<file path="src/rtl/sum_n_serial_if.sv">
// Handshake and operand/result bundle for the serial adder/subtractor.
interface sum_n_serial_if #(
    parameter int unsigned WIDTH = 16
);
    logic             start;
    logic [WIDTH-1:0] A;
    logic [WIDTH-1:0] B;
    logic             c_in;
    logic             sub;
    logic [WIDTH-1:0] S;
    logic             c_out;
    logic             overflow;
    logic             zero;
    logic             busy;
    logic             done;

    modport master (
        output start, A, B, c_in, sub,
        input  S, c_out, overflow, zero, busy, done
    );

    modport slave (
        input  start, A, B, c_in, sub,
        output S, c_out, overflow, zero, busy, done
    );
endinterface

</file>
<file path="src/rtl/sum_n_serial.sv">
// Multi-cycle WIDTH-bit adder/subtractor: SLICE bits per clock through a
// registered carry, start/busy/done handshake, carry/overflow/zero flags.
module sum_n_serial #(
    parameter int unsigned WIDTH = 16,
    parameter int unsigned SLICE = 4
) (
    input  logic         clk,
    input  logic         rst_n,
    sum_n_serial_if.slave bus
);
    localparam int unsigned NSL = WIDTH / SLICE;
    localparam int unsigned CW  = (NSL > 1) ? $clog2(NSL) : 1;

    if (WIDTH % SLICE != 0) begin : g_bad_slice
        $error("sum_n_serial: WIDTH must be a multiple of SLICE");
    end

    typedef enum logic [1:0] {IDLE, RUN, DONE} state_t;

    state_t           state, state_next;
    logic             load;
    logic [WIDTH-1:0] a_w, b_w, r_w, r_next;
    logic             carry;
    logic [CW-1:0]    cnt;
    logic [SLICE-1:0] a_sl, b_sl, sum_sl;
    logic [SLICE:0]   slice_sum;
    logic             carry_next, carry_msb, last;

    // Current slice add; the carry into the MSB falls out of the top bit of the slice.
    always_comb begin
        a_sl       = a_w[cnt*SLICE +: SLICE];
        b_sl       = b_w[cnt*SLICE +: SLICE];
        slice_sum  = {1'b0, a_sl} + {1'b0, b_sl} + {{SLICE{1'b0}}, carry};
        sum_sl     = slice_sum[SLICE-1:0];
        carry_next = slice_sum[SLICE];
        carry_msb  = a_sl[SLICE-1] ^ b_sl[SLICE-1] ^ sum_sl[SLICE-1];
        r_next     = r_w;
        r_next[cnt*SLICE +: SLICE] = sum_sl;
        last       = (cnt == CW'(NSL - 1));
    end

    // State register.
    always_ff @(posedge clk or negedge rst_n) begin
        if (!rst_n) state <= IDLE;
        else        state <= state_next;
    end

    // Next-state, operand accept and handshake outputs.
    always_comb begin
        state_next = state;
        load       = 1'b0;
        bus.busy   = 1'b0;
        bus.done   = 1'b0;
        case (state)
            IDLE: begin
                if (bus.start) begin
                    load       = 1'b1;
                    state_next = RUN;
                end
            end
            RUN: begin
                bus.busy = 1'b1;
                if (last) state_next = DONE;
            end
            DONE: begin
                bus.done = 1'b1;
                if (bus.start) begin
                    load       = 1'b1;
                    state_next = RUN;
                end else begin
                    state_next = IDLE;
                end
            end
            default: state_next = IDLE;
        endcase
    end

    // Working operands, partial result, carry and slice counter.
    always_ff @(posedge clk or negedge rst_n) begin
        if (!rst_n) begin
            a_w   <= '0;
            b_w   <= '0;
            r_w   <= '0;
            carry <= 1'b0;
            cnt   <= '0;
        end else if (load) begin
            a_w   <= bus.A;
            b_w   <= bus.B ^ {WIDTH{bus.sub}};
            r_w   <= '0;
            carry <= bus.c_in;
            cnt   <= '0;
        end else if (state == RUN) begin
            r_w   <= r_next;
            carry <= carry_next;
            cnt   <= cnt + CW'(1);
        end
    end

    // Result and flags update only on the last slice, using the in-flight slice directly.
    always_ff @(posedge clk or negedge rst_n) begin
        if (!rst_n) begin
            bus.S        <= '0;
            bus.c_out    <= 1'b0;
            bus.overflow <= 1'b0;
            bus.zero     <= 1'b0;
        end else if (state == RUN && last) begin
            bus.S        <= r_next;
            bus.c_out    <= carry_next;
            bus.overflow <= carry_msb ^ carry_next;
            bus.zero     <= (r_next == '0);
        end
    end
endmodule
</file>
<file path="src/flat_wrapper.sv">
// flat-port wrapper written by rule: the top's interface ports become plain ports
module sum_n_serial_flat 
#(
    parameter int unsigned WIDTH = 16,
    parameter int unsigned SLICE = 4
)
  (clk, rst_n, bus_start, bus_A, bus_B, bus_c_in, bus_sub, bus_S, bus_c_out, bus_overflow, bus_zero, bus_busy, bus_done);
  sum_n_serial_if #(.WIDTH(WIDTH)) bus_i ();
  input  logic clk;
  input  logic rst_n;
  input wire logic [$bits(bus_i.start)-1:0] bus_start;
  input wire logic [$bits(bus_i.A)-1:0] bus_A;
  input wire logic [$bits(bus_i.B)-1:0] bus_B;
  input wire logic [$bits(bus_i.c_in)-1:0] bus_c_in;
  input wire logic [$bits(bus_i.sub)-1:0] bus_sub;
  output wire logic [$bits(bus_i.S)-1:0] bus_S;
  output wire logic [$bits(bus_i.c_out)-1:0] bus_c_out;
  output wire logic [$bits(bus_i.overflow)-1:0] bus_overflow;
  output wire logic [$bits(bus_i.zero)-1:0] bus_zero;
  output wire logic [$bits(bus_i.busy)-1:0] bus_busy;
  output wire logic [$bits(bus_i.done)-1:0] bus_done;
  assign bus_i.start = bus_start;
  assign bus_i.A = bus_A;
  assign bus_i.B = bus_B;
  assign bus_i.c_in = bus_c_in;
  assign bus_i.sub = bus_sub;
  assign bus_S = bus_i.S;
  assign bus_c_out = bus_i.c_out;
  assign bus_overflow = bus_i.overflow;
  assign bus_zero = bus_i.zero;
  assign bus_busy = bus_i.busy;
  assign bus_done = bus_i.done;
  sum_n_serial #(.WIDTH(WIDTH), .SLICE(SLICE)) u_core (.clk(clk), .rst_n(rst_n), .bus(bus_i));
endmodule
</file>
<file path="config.mk">
export PLATFORM = ihp-sg13g2
export DESIGN_NAME = sum_n_serial_flat
export DESIGN_NICKNAME = d
export VERILOG_FILES = /design/src/rtl/sum_n_serial_if.sv /design/src/rtl/sum_n_serial.sv /design/src/flat_wrapper.sv
export SDC_FILE = /design/constraint.sdc
export NUM_CORES = 1
export LEC_CHECK = 0
export ABC_AREA = 1
export BUFFER_PORTS_ARGS = -buffer_cell sg13g2_buf_2
export CAP_MARGIN = 20
export CORE_UTILIZATION = 57
export CTS_CLUSTER_SIZE = 6
export DETAILED_ROUTE_END_ITERATION = 7
export GPL_TIMING_DRIVEN = 0
export PLACE_DENSITY = 0.79
export SLEW_MARGIN = 20
export SYNTH_ARGS = -nofsm -noshare
export SYNTH_HDL_FRONTEND = slang
export SYNTH_SLANG_ARGS = --single-unit
</file>
<file path="constraint.sdc">
create_clock -name clk -period 1.8 [get_ports clk]
set_input_delay 0.54 -clock clk [delete_from_list [all_inputs] [get_ports clk]]
set_output_delay 0.54 -clock clk [all_outputs]
set_load 0.05 [all_outputs]
</file>
# Yosys cells after proc, flatten, opt, wreduce, memory -nomap -nowiden
# Cells that the tools add are included.
word_totals:
  regBits: 72
  inputBits: 37
  out_inout_bits: 21
  elab_cells: 48
op_classes:
  n_addsub: 4
  eq_ne: 5
  shifts: 4
  muxes: 15
  bitwise: 4
  n_reduce_logical: 6
op_table:
  columns: ["cell", "n"]
  rows:
  - ["4-bit negation with 34-bit output", 1]
  - ["4-bit by 34-bit variable shift with 16-bit output, first input constant", 1]
  - ["4-bit by 34-bit variable part select with 16-bit output", 1]
  - ["16-bit two-way mux", 2]
  - ["16-bit by 5-bit variable part select with 4-bit output", 2]
  - ["16-bit bitwise mux", 1]
  - ["16-bit logical NOT", 1]
  - ["16-bit XOR", 1]
  - ["2-bit two-way mux", 4]
  - ["1-bit two-way mux", 7]
  - ["2-bit one-hot mux with 3 select lines", 1]
  - ["4-bit by 4-bit adder with 5-bit output", 1]
  - ["5-bit by 1-bit adder with 5-bit output", 1]
  - ["2-bit == test, second input constant", 2]
  - ["1-bit XOR", 3]
  - ["2-bit by 1-bit adder with 2-bit output, second input constant", 1]
  - ["2-bit by 1-bit == test with 1-bit output, second input constant", 1]
  - ["2-bit logical NOT", 1]
  - ["2-bit by 1-bit != test with 1-bit output, second input constant", 1]
  - ["2-bit != test, second input constant", 1]
  - ["2-bit AND reduction", 1]
  - ["2-bit nonzero test", 1]
  - ["2-bit OR reduction", 1]
  - ["1-bit logical AND", 1]

# Depth between registers and ports, before layout
# Gate-level depths: netlist (run 1).
depth:
  depth_word: 7
  depth_mapped: 18
  ltp_nobuf: 17

# Worst setup path before layout (run 1)
# OpenSTA, ideal clock, no wires.
synth_timing:
  path_kind: "register -> register"
  startpoint: "register u_core.state[0]"
  endpoint: "register, netlist name u_core.bus.zero"
  setup_ps: 118
  arrival_ps: 1532
  t_required_ps: 1682
  slack_ps: 150
  stages_incl_launch_ff: 11
  path_buffers: 0
  synth_period_minus_slack_ps: 1650
  path_cell_list: "dfrbpq_1 inv_1 nor2_1 inv_1 nor4_1 nor2b_1 nand2_1 nor3_2 nor2b_1 nand3_1 nand2_1"
synth_via:
  elab_chain_cells: 2
synth_rtl:
  columns: ["element", "line_no", "source"]
  rows:
  - ["start, declared", "sum_n_serial.sv:20", "state_t state, state_next;"]
  - ["start signal, assigned", "sum_n_serial.sv:45", "else state <= state_next;"]
  - ["2-bit by 1-bit == test with 1-bit output", "sum_n_serial.sv:106", "end else if (state == RUN && last) begin"]
  - ["1-bit logical AND", "sum_n_serial.sv:106", null]
# Every way passes these cells.
# A chain may end at the register's enable or synchronous reset.

# Worst setup path after layout (run 1)
layout_timing:
  startpoint: "register u_core.cnt[0]"
  endpoint: "register, netlist name u_core.bus.S[3]"
layout_via:
  elab_chain_cells: 5
  word_cells_on_any_way: 10
  classes_between: "3 x add/sub; 1 x eq/ne; 4 x shift; 1 x mux; 1 x reduce/logical"
layout_rtl:
  columns: ["element", "line_no", "source"]
  rows:
  - ["start, declared", "sum_n_serial.sv:24", "logic [CW-1:0] cnt;"]
  - ["start signal, assigned", "sum_n_serial.sv:95", "cnt <= cnt + CW'(1);"]
  - ["16-bit by 5-bit variable part select with 4-bit output, on equally long branches", "sum_n_serial.sv:31, sum_n_serial.sv:32", null]
  - ["4-bit by 4-bit adder with 5-bit output", "sum_n_serial.sv:33", "slice_sum = {1'b0, a_sl} + {1'b0, b_sl} + {{SLICE{1'b0}}, carry};"]
  - ["5-bit by 1-bit adder with 5-bit output", "sum_n_serial.sv:33", null]
  - ["4-bit by 34-bit variable part select with 16-bit output", "sum_n_serial.sv:38", "r_next[cnt*SLICE +: SLICE] = sum_sl;"]
  - ["16-bit bitwise mux", "sum_n_serial.sv:38", null]
# Parallel ways exist; a longest one is shown, timed or not.

==> run metrics, run 1 <==
die width=about 140 um; leading cell types in the layout, fill and taps excluded=nand2_1 (82), dfrbpq_1 (71), buf_2 (61), buf_1 (51), o21ai_1 (41); CTS clock-pin slew for the worst setup and hold paths=about 0.03 ns; Area growth, synth to finish=22.38%; Placement Cell Area=7158 um2; Max-Cap Viols=0; TritonCTS Buffers=17; maximum clock rate=542.4 MHz; crit start category=register; antenna cells=0; Layout Utilization=between 70% and 80%; TritonCTS clock tree=built; post-synth top area cell=dfrbpq_1; Final GP Congestion=0.4760; worst slew pin tran=0.2547 ns; hold_ws=0.2876 ns; Via density=5.971; synth unique cells=26; Buffers on Ports=56; I/O Pins=58; CP peak stage delay=~0.20 ns; min-delay worst type=register to register; Final Hold Vio Count=0; CP Max Fanout=7; synthesized instance count=395; DIE HEIGHT=141.3 um; RSZ-0062 raised after global routing=true; global-route wire length before repair=21450 um; Initial Util=just under 60%; syn_nets=432; Routed Antenna Nets=0; Core Area=approximately 11000 um2; Setup WS post-layout=-0.04378 ns; commonest non-fill, non-tap cell in the layout=nand2_1; die area=19980 um2; status=complete, but fails checks; maximum clock path buffer count=2; clock skew=between 0.006 and 0.007 ns; violated checks=max-fanout violations, negative setup slack; synthesized flop and latch total=72; Congestion Overflow GR=0; final setup vio count=8; Worst Path Arrival=2.05 ns; HPWL after DPL=about 10000 um; required time worst endpoint=2.00 ns; total iterations of the first detailed-routing run=4; fin crit period=1.844 ns; Max stage delay cell, worst path=dfrbpq_2; max-fanout violation count=1; Post-Syn Area=6447 um2; FP Rows=27; initial antenna violation count=0; vias in the first global route=3229; vias=3123; design area=7889 um2; top cell type's share of synthesized area=54.72%; fin crit share=102.4%; worst rel slew slack=between 80% and 90%; CP delay by family, top=simple AND/OR/NAND/NOR gates; register area share after synthesis=54.72%; syn avg cell area=16.32 um2; Crit Path Class=register to register; initial DRC count=217; CP Cell Sequence=buf_8 -> buf_16 -> nor2_2 -> buf_2 -> nand2_2 -> o21ai_1 -> nor2_2 -> xnor2_1 -> o21ai_1 -> nand2_2 -> nand3_1 -> buf_4 -> nand3_1 -> nand2_2 -> inv_2 -> o21ai_1; cts hold-fix bufs=0; Worst setup EP type=register; Area contributors post-synth=dfrbpq_1 (55%), nand2_1 (9.9%), o21ai_1 (5.8%), mux2_1 (4.5%), xnor2_1 (3.8%); drt drc=0; DP Worst Slack=-0.2891 ns; largest net degree at the start of global routing=17; CTS root buffer=buf_4; Clk Latency, worst-skew pair=0.33 ns; H-Tree Level Count=4; count of pins over their slew limit=0; Tapcell Cnt=0; DR WL/cell=26.21 um; number of clock sinks=72; share of cells above drive strength 1=23.33%; Final nets=~550; Synth Warn #=1; Tot GR Track Use=9.785%; Worst Path Buf+Inv=5; Post-Route WL=around 14000 um
## timing repair
item	CTS	global route
setup buffers	13	6
gates resized for setup	17	16
endpoints found under the setup margin	18	20
pin swaps	9	13
## layout make-up
cell class,count,area (um2)
Sequential cell,72,3529
Fill cell,478,2938
Multi-Input combinational cell,276,2654
Timing Repair Buffer,103,929.0
Clock buffer,17,391.9
Inverter,30,181.4
Buffer,17,159.7
Clock inverter,8,43.55
## synthesized netlist by cell type, drive strengths merged
library cell   n
inv           30
nor2b          8
nand2b         1
xnor2         17
nor4           1
mux2          16
xor2           2
and2           1
nor3           1
a22oi          4
a21o           1
o21ai         41
nor2          35
nand2         95
buf           17
a21oi         26
nand3         25
or2            1
dfrbpq        72
nand3b         1
## worst min-delay path, delay by kind of cell, from the launching register on
kind	cells	cell delay, ns
AND/OR/NAND/NOR	1	0.04
AO/OA/AOI/OAI	1	0.04
flip-flops	1	0.18
## worst paths after layout
check	to	cells past startpoint	slack (ns)	from
setup / recovery	u_core.bus.S[3]	16	-0.04	u_core.cnt[0]
hold / removal	u_core.b_w[13]	2	0.29	u_core.b_w[13]
setup reg to reg	u_core.bus.S[3]	16	-0.04	u_core.cnt[0]
hold reg to reg	u_core.b_w[13]	2	0.29	u_core.b_w[13]
max in group asynchronous	u_core.b_w[10]	4	0.55	rst_n
min in group asynchronous	u_core.r_w[2]	2	0.55	rst_n
## kinds of logic (layout without fill, tap and decap cells)
family / Yosys count / after routing / synth area share [%]
xor+xnor: 19 / 19 / 4.278
compound gates: 72 / 72 / 10.30
simple gates: 169 / 169 / 21.00
mux: 16 / 16 / 4.503
buf+inv: 47 / 175 / 5.207
flops: 72 / 72 / 54.72
## metrics by stage
stage	instances	TNS [ns]
4_1_cts	517	0
3_3_place_gp	451	0
6_report	523	-0.2045
3_5_place_dp	479	-2.340
2_1_floorplan	395	0
5_1_grt	523	-1.231
## state kept, by name, summed over array words and instances (netlist names)
register / cells
u_core.a_w: 16
u_core.b_w: 16
u_core.bus.S: 16
u_core.r_w: 16
u_core.cnt: 2
u_core.state: 2
u_core.bus.c_out: 1
u_core.bus.overflow: 1
u_core.bus.zero: 1
u_core.carry: 1
## metal layers
| layer | GRT usage [%] | part of all wire [%] | up-vias | wire [um] |
|---|---|---|---|---|
| Metal5 | 0 | 0.38 | - | 52 |
| Metal4 | 0.5114 | 5.0 | 5 | 681 |
| Metal3 | 14.42 | 42 | 108 | 5743 |
| Metal2 | 25.57 | 53 | 1412 | 7231 |
| Metal1 | - | - | 1598 | - |
Power of run 1 is not shown: default switching activity piles up to over one toggle a cycle in this logic, so the estimate is an artifact.
==> run 2: changes to the inputs <==
--- a/config.mk
+++ b/config.mk
@@ -13,6 +13,7 @@
 export DETAILED_ROUTE_END_ITERATION = 7
 export GPL_TIMING_DRIVEN = 0
 export PLACE_DENSITY = 0.79
+export RECOVER_POWER = 25
 export SLEW_MARGIN = 20
 export SYNTH_ARGS = -nofsm -noshare
 export SYNTH_HDL_FRONTEND = slang
==> run 2 against run 1 <==
  * The flow still finishes with violations (max-fanout violations, negative setup slack)
  * Via count about the same
  * Wire length about the same
  * Clock-buffer cell count stayed put
  * Largest cell class unchanged
  * Highest routed layer unchanged
==> run metrics, run 2 (synthesized netlist as in run 1, its figures left out) <==
status=complete, but fails checks; violated checks=max-fanout violations, negative setup slack; design area=~7900 um2; commonest non-fill, non-tap cell in the layout=nand2_1; number of clock sinks=~70; CP peak stage delay=0.20 ns; drt drc=0; largest net degree at the start of global routing=17; Worst Path Arrival=2.04 ns; antenna cells=0; FP Rows=27; initial antenna violation count=0; required time worst endpoint=2.00 ns; HPWL after DPL=about 10000 um; Worst Path Buf+Inv=5; H-Tree Level Count=4; vias=3125; HP Start=u_core.bus.S[7]; RSZ-0062 raised after global routing=true; Worst setup EP type=register; share of cells above drive strength 1=23.14%; count of pins over their slew limit=0; CTS root buffer=buf_4; vias in the first global route=3229; Hold EP=u_core.bus.S[7]; R2R Path End=u_core.bus.S[3]; Layout Utilization=approximately 73%; R2R setup slack=-0.04 ns; Max-Cap Viols=0; Metal4 routed WL=just under 800 um; Setup WS post-layout=-0.03538 ns; final setup vio count=7; worst rel slew slack=89.93%; Initial Util=around three fifths; hold_ws=0.2877 ns; total iterations of the first detailed-routing run=4; Congestion Overflow GR=0; Tapcell Cnt=0; DIE HEIGHT=141.3 um; Via density=5.975; Final GP Congestion=0.4760; min-delay worst type=register to register; maximum clock rate=544.8 MHz; CP delay by family, top=simple AND/OR/NAND/NOR gates; die width=about 140 um; worst slew pin tran=0.2524 ns; Core Area=10830 um2; global-route wire length before repair=21450 um; CTS clock-pin slew for the worst setup and hold paths=0.03 ns; Hold Path Cell Cnt=2; die area=19980 um2; TritonCTS Buffers=17; fin crit share=102.0%; fin crit period=1.835 ns; DRT Metal2 WL=7127 um; CP Cell Sequence=buf_8 -> buf_16 -> nor2_2 -> buf_2 -> nand2_2 -> o21ai_1 -> nor2_2 -> xnor2_1 -> o21ai_1 -> nand2_2 -> nand3_1 -> buf_4 -> nand3_1 -> nand2_2 -> inv_2 -> o21ai_1; Tot GR Track Use=9.785%; initial DRC count=213; Area growth, synth to finish=22.35%; I/O Pins=between 50 and 60; final setup TNS=-0.1560 ns; crit start category=register; Buffers on Ports=56; clock skew=0.007800 ns; Post-Route WL=13700 um; Final nets=554; worst r2r path cells=16; Crit Path Class=register to register; Max stage delay cell, worst path=dfrbpq_2; Final Hold Vio Count=0; DR WL Metal3=5733 um; DR WL/cell=approximately 26 um; TritonCTS clock tree=built; Placement Cell Area=between 7000 and 8000 um2; cts hold-fix bufs=0; maximum clock path buffer count=2; max-fanout violation count=1; CP Max Fanout=7; leading cell types in the layout, fill and taps excluded=nand2_1 (82), dfrbpq_1 (71), buf_2 (60), buf_1 (52), o21ai_1 (41); Clk Latency, worst-skew pair=about 0.34 ns; reg-to-reg startpoint=u_core.cnt[0]; Routed Antenna Nets=0
run 2: cell type report:
| type | count | area, um2 |
|---|---|---|
| Clock inverter | 8 | 43.55 |
| Multi-Input combinational cell | 276 | 2654 |
| Buffer | 17 | 159.7 |
| Clock buffer | 17 | 391.9 |
| Inverter | 30 | 181.4 |
| Fill cell | 479 | 2939 |
| Timing Repair Buffer | 103 | 927.2 |
| Sequential cell | 72 | 3529 |
run 2: tightest hold or removal path: stages (launching register included):
cell,delay (ns)
dfrbpq_1,0.18
nand2_1,0.04
o21ai_1,0.04
run 2: repair_timing:
item,CTS,global route
pin swaps,9,13
resized for setup,17,16
setup buffers,13,6
endpoints found under the setup margin,18,20
gates cloned,0,0
run 2: worst max-delay path by stage:
stage / from / endpoint / slack (ns) / cells past startpoint
6_report: u_core.cnt[0] / u_core.bus.S[3] / -0.04 / 16
5_1_grt: u_core.cnt[0] / u_core.bus.S[3] / -0.17 / 16
4_1_cts: u_core.cnt[0] / u_core.bus.zero / 0.007 / 16
3_5_place_dp: u_core.cnt[0] / u_core.bus.zero / -0.29 / 15
3_3_place_gp: u_core.cnt[1] / u_core.bus.zero / 0.04 / 15
2_1_floorplan: u_core.state[0] / u_core.bus.zero / 0.15 / 10
run 2: metrics by stage:
step | worst slack (ns) | std cells
floorplan | 0.1498 | 395
global placement | 0.03719 | 451
detailed placement | -0.2891 | 479
CTS | 0.006967 | 517
global route | -0.1668 | 523
finish | -0.03538 | 523
run 2: layer usage:
layer | part of all wire, % | vias to the layer above | GRT usage (%)
Metal1 | - | 1597 | -
Metal2 | 52 | 1409 | 25.57
Metal3 | 42 | 114 | 14.42
Metal4 | 5.7 | 5 | 0.5114
Metal5 | 0.38 | - | 0
Power of run 2 is left out for the same reason.
==> run 3: changes to the inputs <==
--- a/config.mk
+++ b/config.mk
@@ -6,13 +6,14 @@
 export NUM_CORES = 1
 export LEC_CHECK = 0
 export ABC_AREA = 1
-export BUFFER_PORTS_ARGS = -buffer_cell sg13g2_buf_2
 export CAP_MARGIN = 20
-export CORE_UTILIZATION = 57
+export CORE_UTILIZATION = 60
 export CTS_CLUSTER_SIZE = 6
 export DETAILED_ROUTE_END_ITERATION = 7
+export DONT_BUFFER_PORTS = 1
+export GPL_ROUTABILITY_DRIVEN = 0
 export GPL_TIMING_DRIVEN = 0
-export PLACE_DENSITY = 0.79
+export PLACE_DENSITY_LB_ADDON = 0.1
 export RECOVER_POWER = 25
 export SLEW_MARGIN = 20
 export SYNTH_ARGS = -nofsm -noshare
==> run 3 against run 2 <==
  * The flow finishes with violations (max-fanout violations)
  * Die area shrank 3.8%
  * Sequential share of layout area grew 2.4 points
  * Flip-flop and latch count is the same
  * Utilization shrank 1.8 points
  * Register-to-register slack gained 0.095 ns
  * Clock skew grew 0.0019 ns
  * Setup slack gained 0.095 ns
  * Fmax grew 5.5%
  * Non-clock buffer count shrank 59
  * Clock-buffer cell count is the same
  * Critical path type unchanged
  * Critical endpoint is now u_core.bus.zero
==> run metrics, run 3 (synthesized netlist as in run 1, its figures left out) <==
status=complete, but fails checks; violated checks=max-fanout violations; final setup vio count=0; Crit path depth=18; Placement Cell Area=6555 um2; count of pins over their slew limit=0; max-fanout violation count=1; DIE HEIGHT=~140 um; Congestion Overflow GR=0; CP dominant cell by count=nand2_2; CP Cell Sequence=buf_8 -> buf_8 -> nor2_2 -> buf_8 -> nand2_1 -> nand2_2 -> nor2_2 -> nand2_2 -> a21oi_2 -> o21ai_1 -> nand2_2 -> nand3_1 -> buf_2 -> nand3_1 -> nand2_2 -> nor2_1 -> nand3_1 -> nand2_1; HPWL after DPL=8891 um; Area growth, synth to finish=16.13%; Worst Path Arrival=1.96 ns; Final Hold Vio Count=0; Hold Path Cell Cnt=2; antenna cells=0; Final nets=496; Max-Cap Viols=0; Setup WS post-layout=0.06006 ns; fin crit share=around 97%; Crit Path Class=register to register; worst rel slew slack=about 80%; Tot GR Track Use=8.970%; required time worst endpoint=2.02 ns; Via density=6.196; Routed Antenna Nets=0; worst r2r path cells=18; total iterations of the first detailed-routing run=4; cts hold-fix bufs=0; DR WL/cell=27.07 um; Worst setup EP type=register; Buffers on Ports=0; design area=~7500 um2; die width=138.7 um; vias=2881; share of cells above drive strength 1=17.63%; number of clock sinks=72; worst slew pin tran=~0.48 ns; TritonCTS clock tree=built; I/O Pins=58; vias in the first global route=roughly 2800; min-delay worst type=register to register; initial DRC count=205; Post-Route WL=12590 um; Initial Util=approximately three fifths; hold_ws=between 0.2 and 0.3 ns; Max stage delay cell, worst path=dfrbpq_2; crit start category=register; maximum clock path buffer count=2; initial antenna violation count=0; maximum clock rate=around 570 MHz; # fillers=473; clock skew=between 0.009 and 0.01 ns; fin crit period=between 1.5 and 2 ns; Clk Latency, worst-skew pair=0.34 ns; DP Worst Slack=-0.4362 ns; CP delay by family, top=simple AND/OR/NAND/NOR gates; FP Rows=27; Worst Path Buf+Inv=4; CP Max Fanout=8; largest net degree at the start of global routing=73; leading cell types in the layout, fill and taps excluded=nand2_1 (71), dfrbpq_1 (71), buf_1 (47), o21ai_1 (41), inv_1 (31); TritonCTS Buffers=17; H-Tree Level Count=4; drt drc=0; RSZ-0062 raised after global routing=true; CTS clock-pin slew for the worst setup and hold paths=0.03 ns; global-route wire length before repair=18840 um; Core Area=10530 um2; final setup TNS=0 ns; CP peak stage delay=0.19 ns; CTS root buffer=buf_4; Tapcell Cnt=0; die area=19230 um2
-- run 3: metal layers --
| metal | up-vias | part of all wire (%) | global-route usage, % | wire length (um) |
|---|---|---|---|---|
| Metal1 | 1487 | - | - | - |
| Metal2 | 1302 | 52 | 24.09 | 6574 |
| Metal3 | 90 | 41 | 13.18 | 5184 |
| Metal4 | 2 | 6.5 | 0 | 819 |
| Metal5 | - | 0.079 | 0 | 10 |
-- run 3: area by class of cell --
cell class | count | area [um2] | share of cell area [%]
clock inverters | 8 | 43.55 | 0.5817
plain buffers | 17 | 188.7 | 2.521
repair buffers | 44 | 431.8 | 5.768
clock buffers | 17 | 391.9 | 5.235
inverters | 30 | 190.5 | 2.545
multi-input cells | 277 | 2711 | 36.21
flip-flops and latches | 72 | 3529 | 47.14
-- run 3: path summary, 6_finish.rpt --
path,start,end,slack (ns)
min in group asynchronous,rst_n,u_core.bus.S[11],0.31
max in group asynchronous,rst_n,u_core.b_w[13],1.44
min,u_core.r_w[9],u_core.r_w[9],0.29
max reg2reg,u_core.cnt[0],u_core.bus.zero,0.06
min reg2reg,u_core.r_w[9],u_core.r_w[9],0.29
max,u_core.cnt[0],u_core.bus.zero,0.06
-- run 3: metrics by stage --
step | instances | utilization (%)
floorplan | 395 | -
global placement | 395 | 61.21
detailed placement | 410 | 62.24
CTS | 443 | 67.48
global route | 465 | 71.08
finish | 465 | 71.08
-- run 3: repair_timing --
action                                  in CTS  in global routing
resized for setup                           15                 38
pin swaps                                    7                 32
endpoints found under the setup margin      29                 18
setup buffers                                8                 20
cloned                                       0                  1
-- run 3: worst register-to-register path: cells and delay by family, from the launching register on --
family	cells	stage delay, ns
and+or+nand+nor	12	0.86
buffers and inverters	4	0.35
AOI/OAI and AO/OA	2	0.21
DFF	1	0.19
Power of run 3 is left out for the same reason.
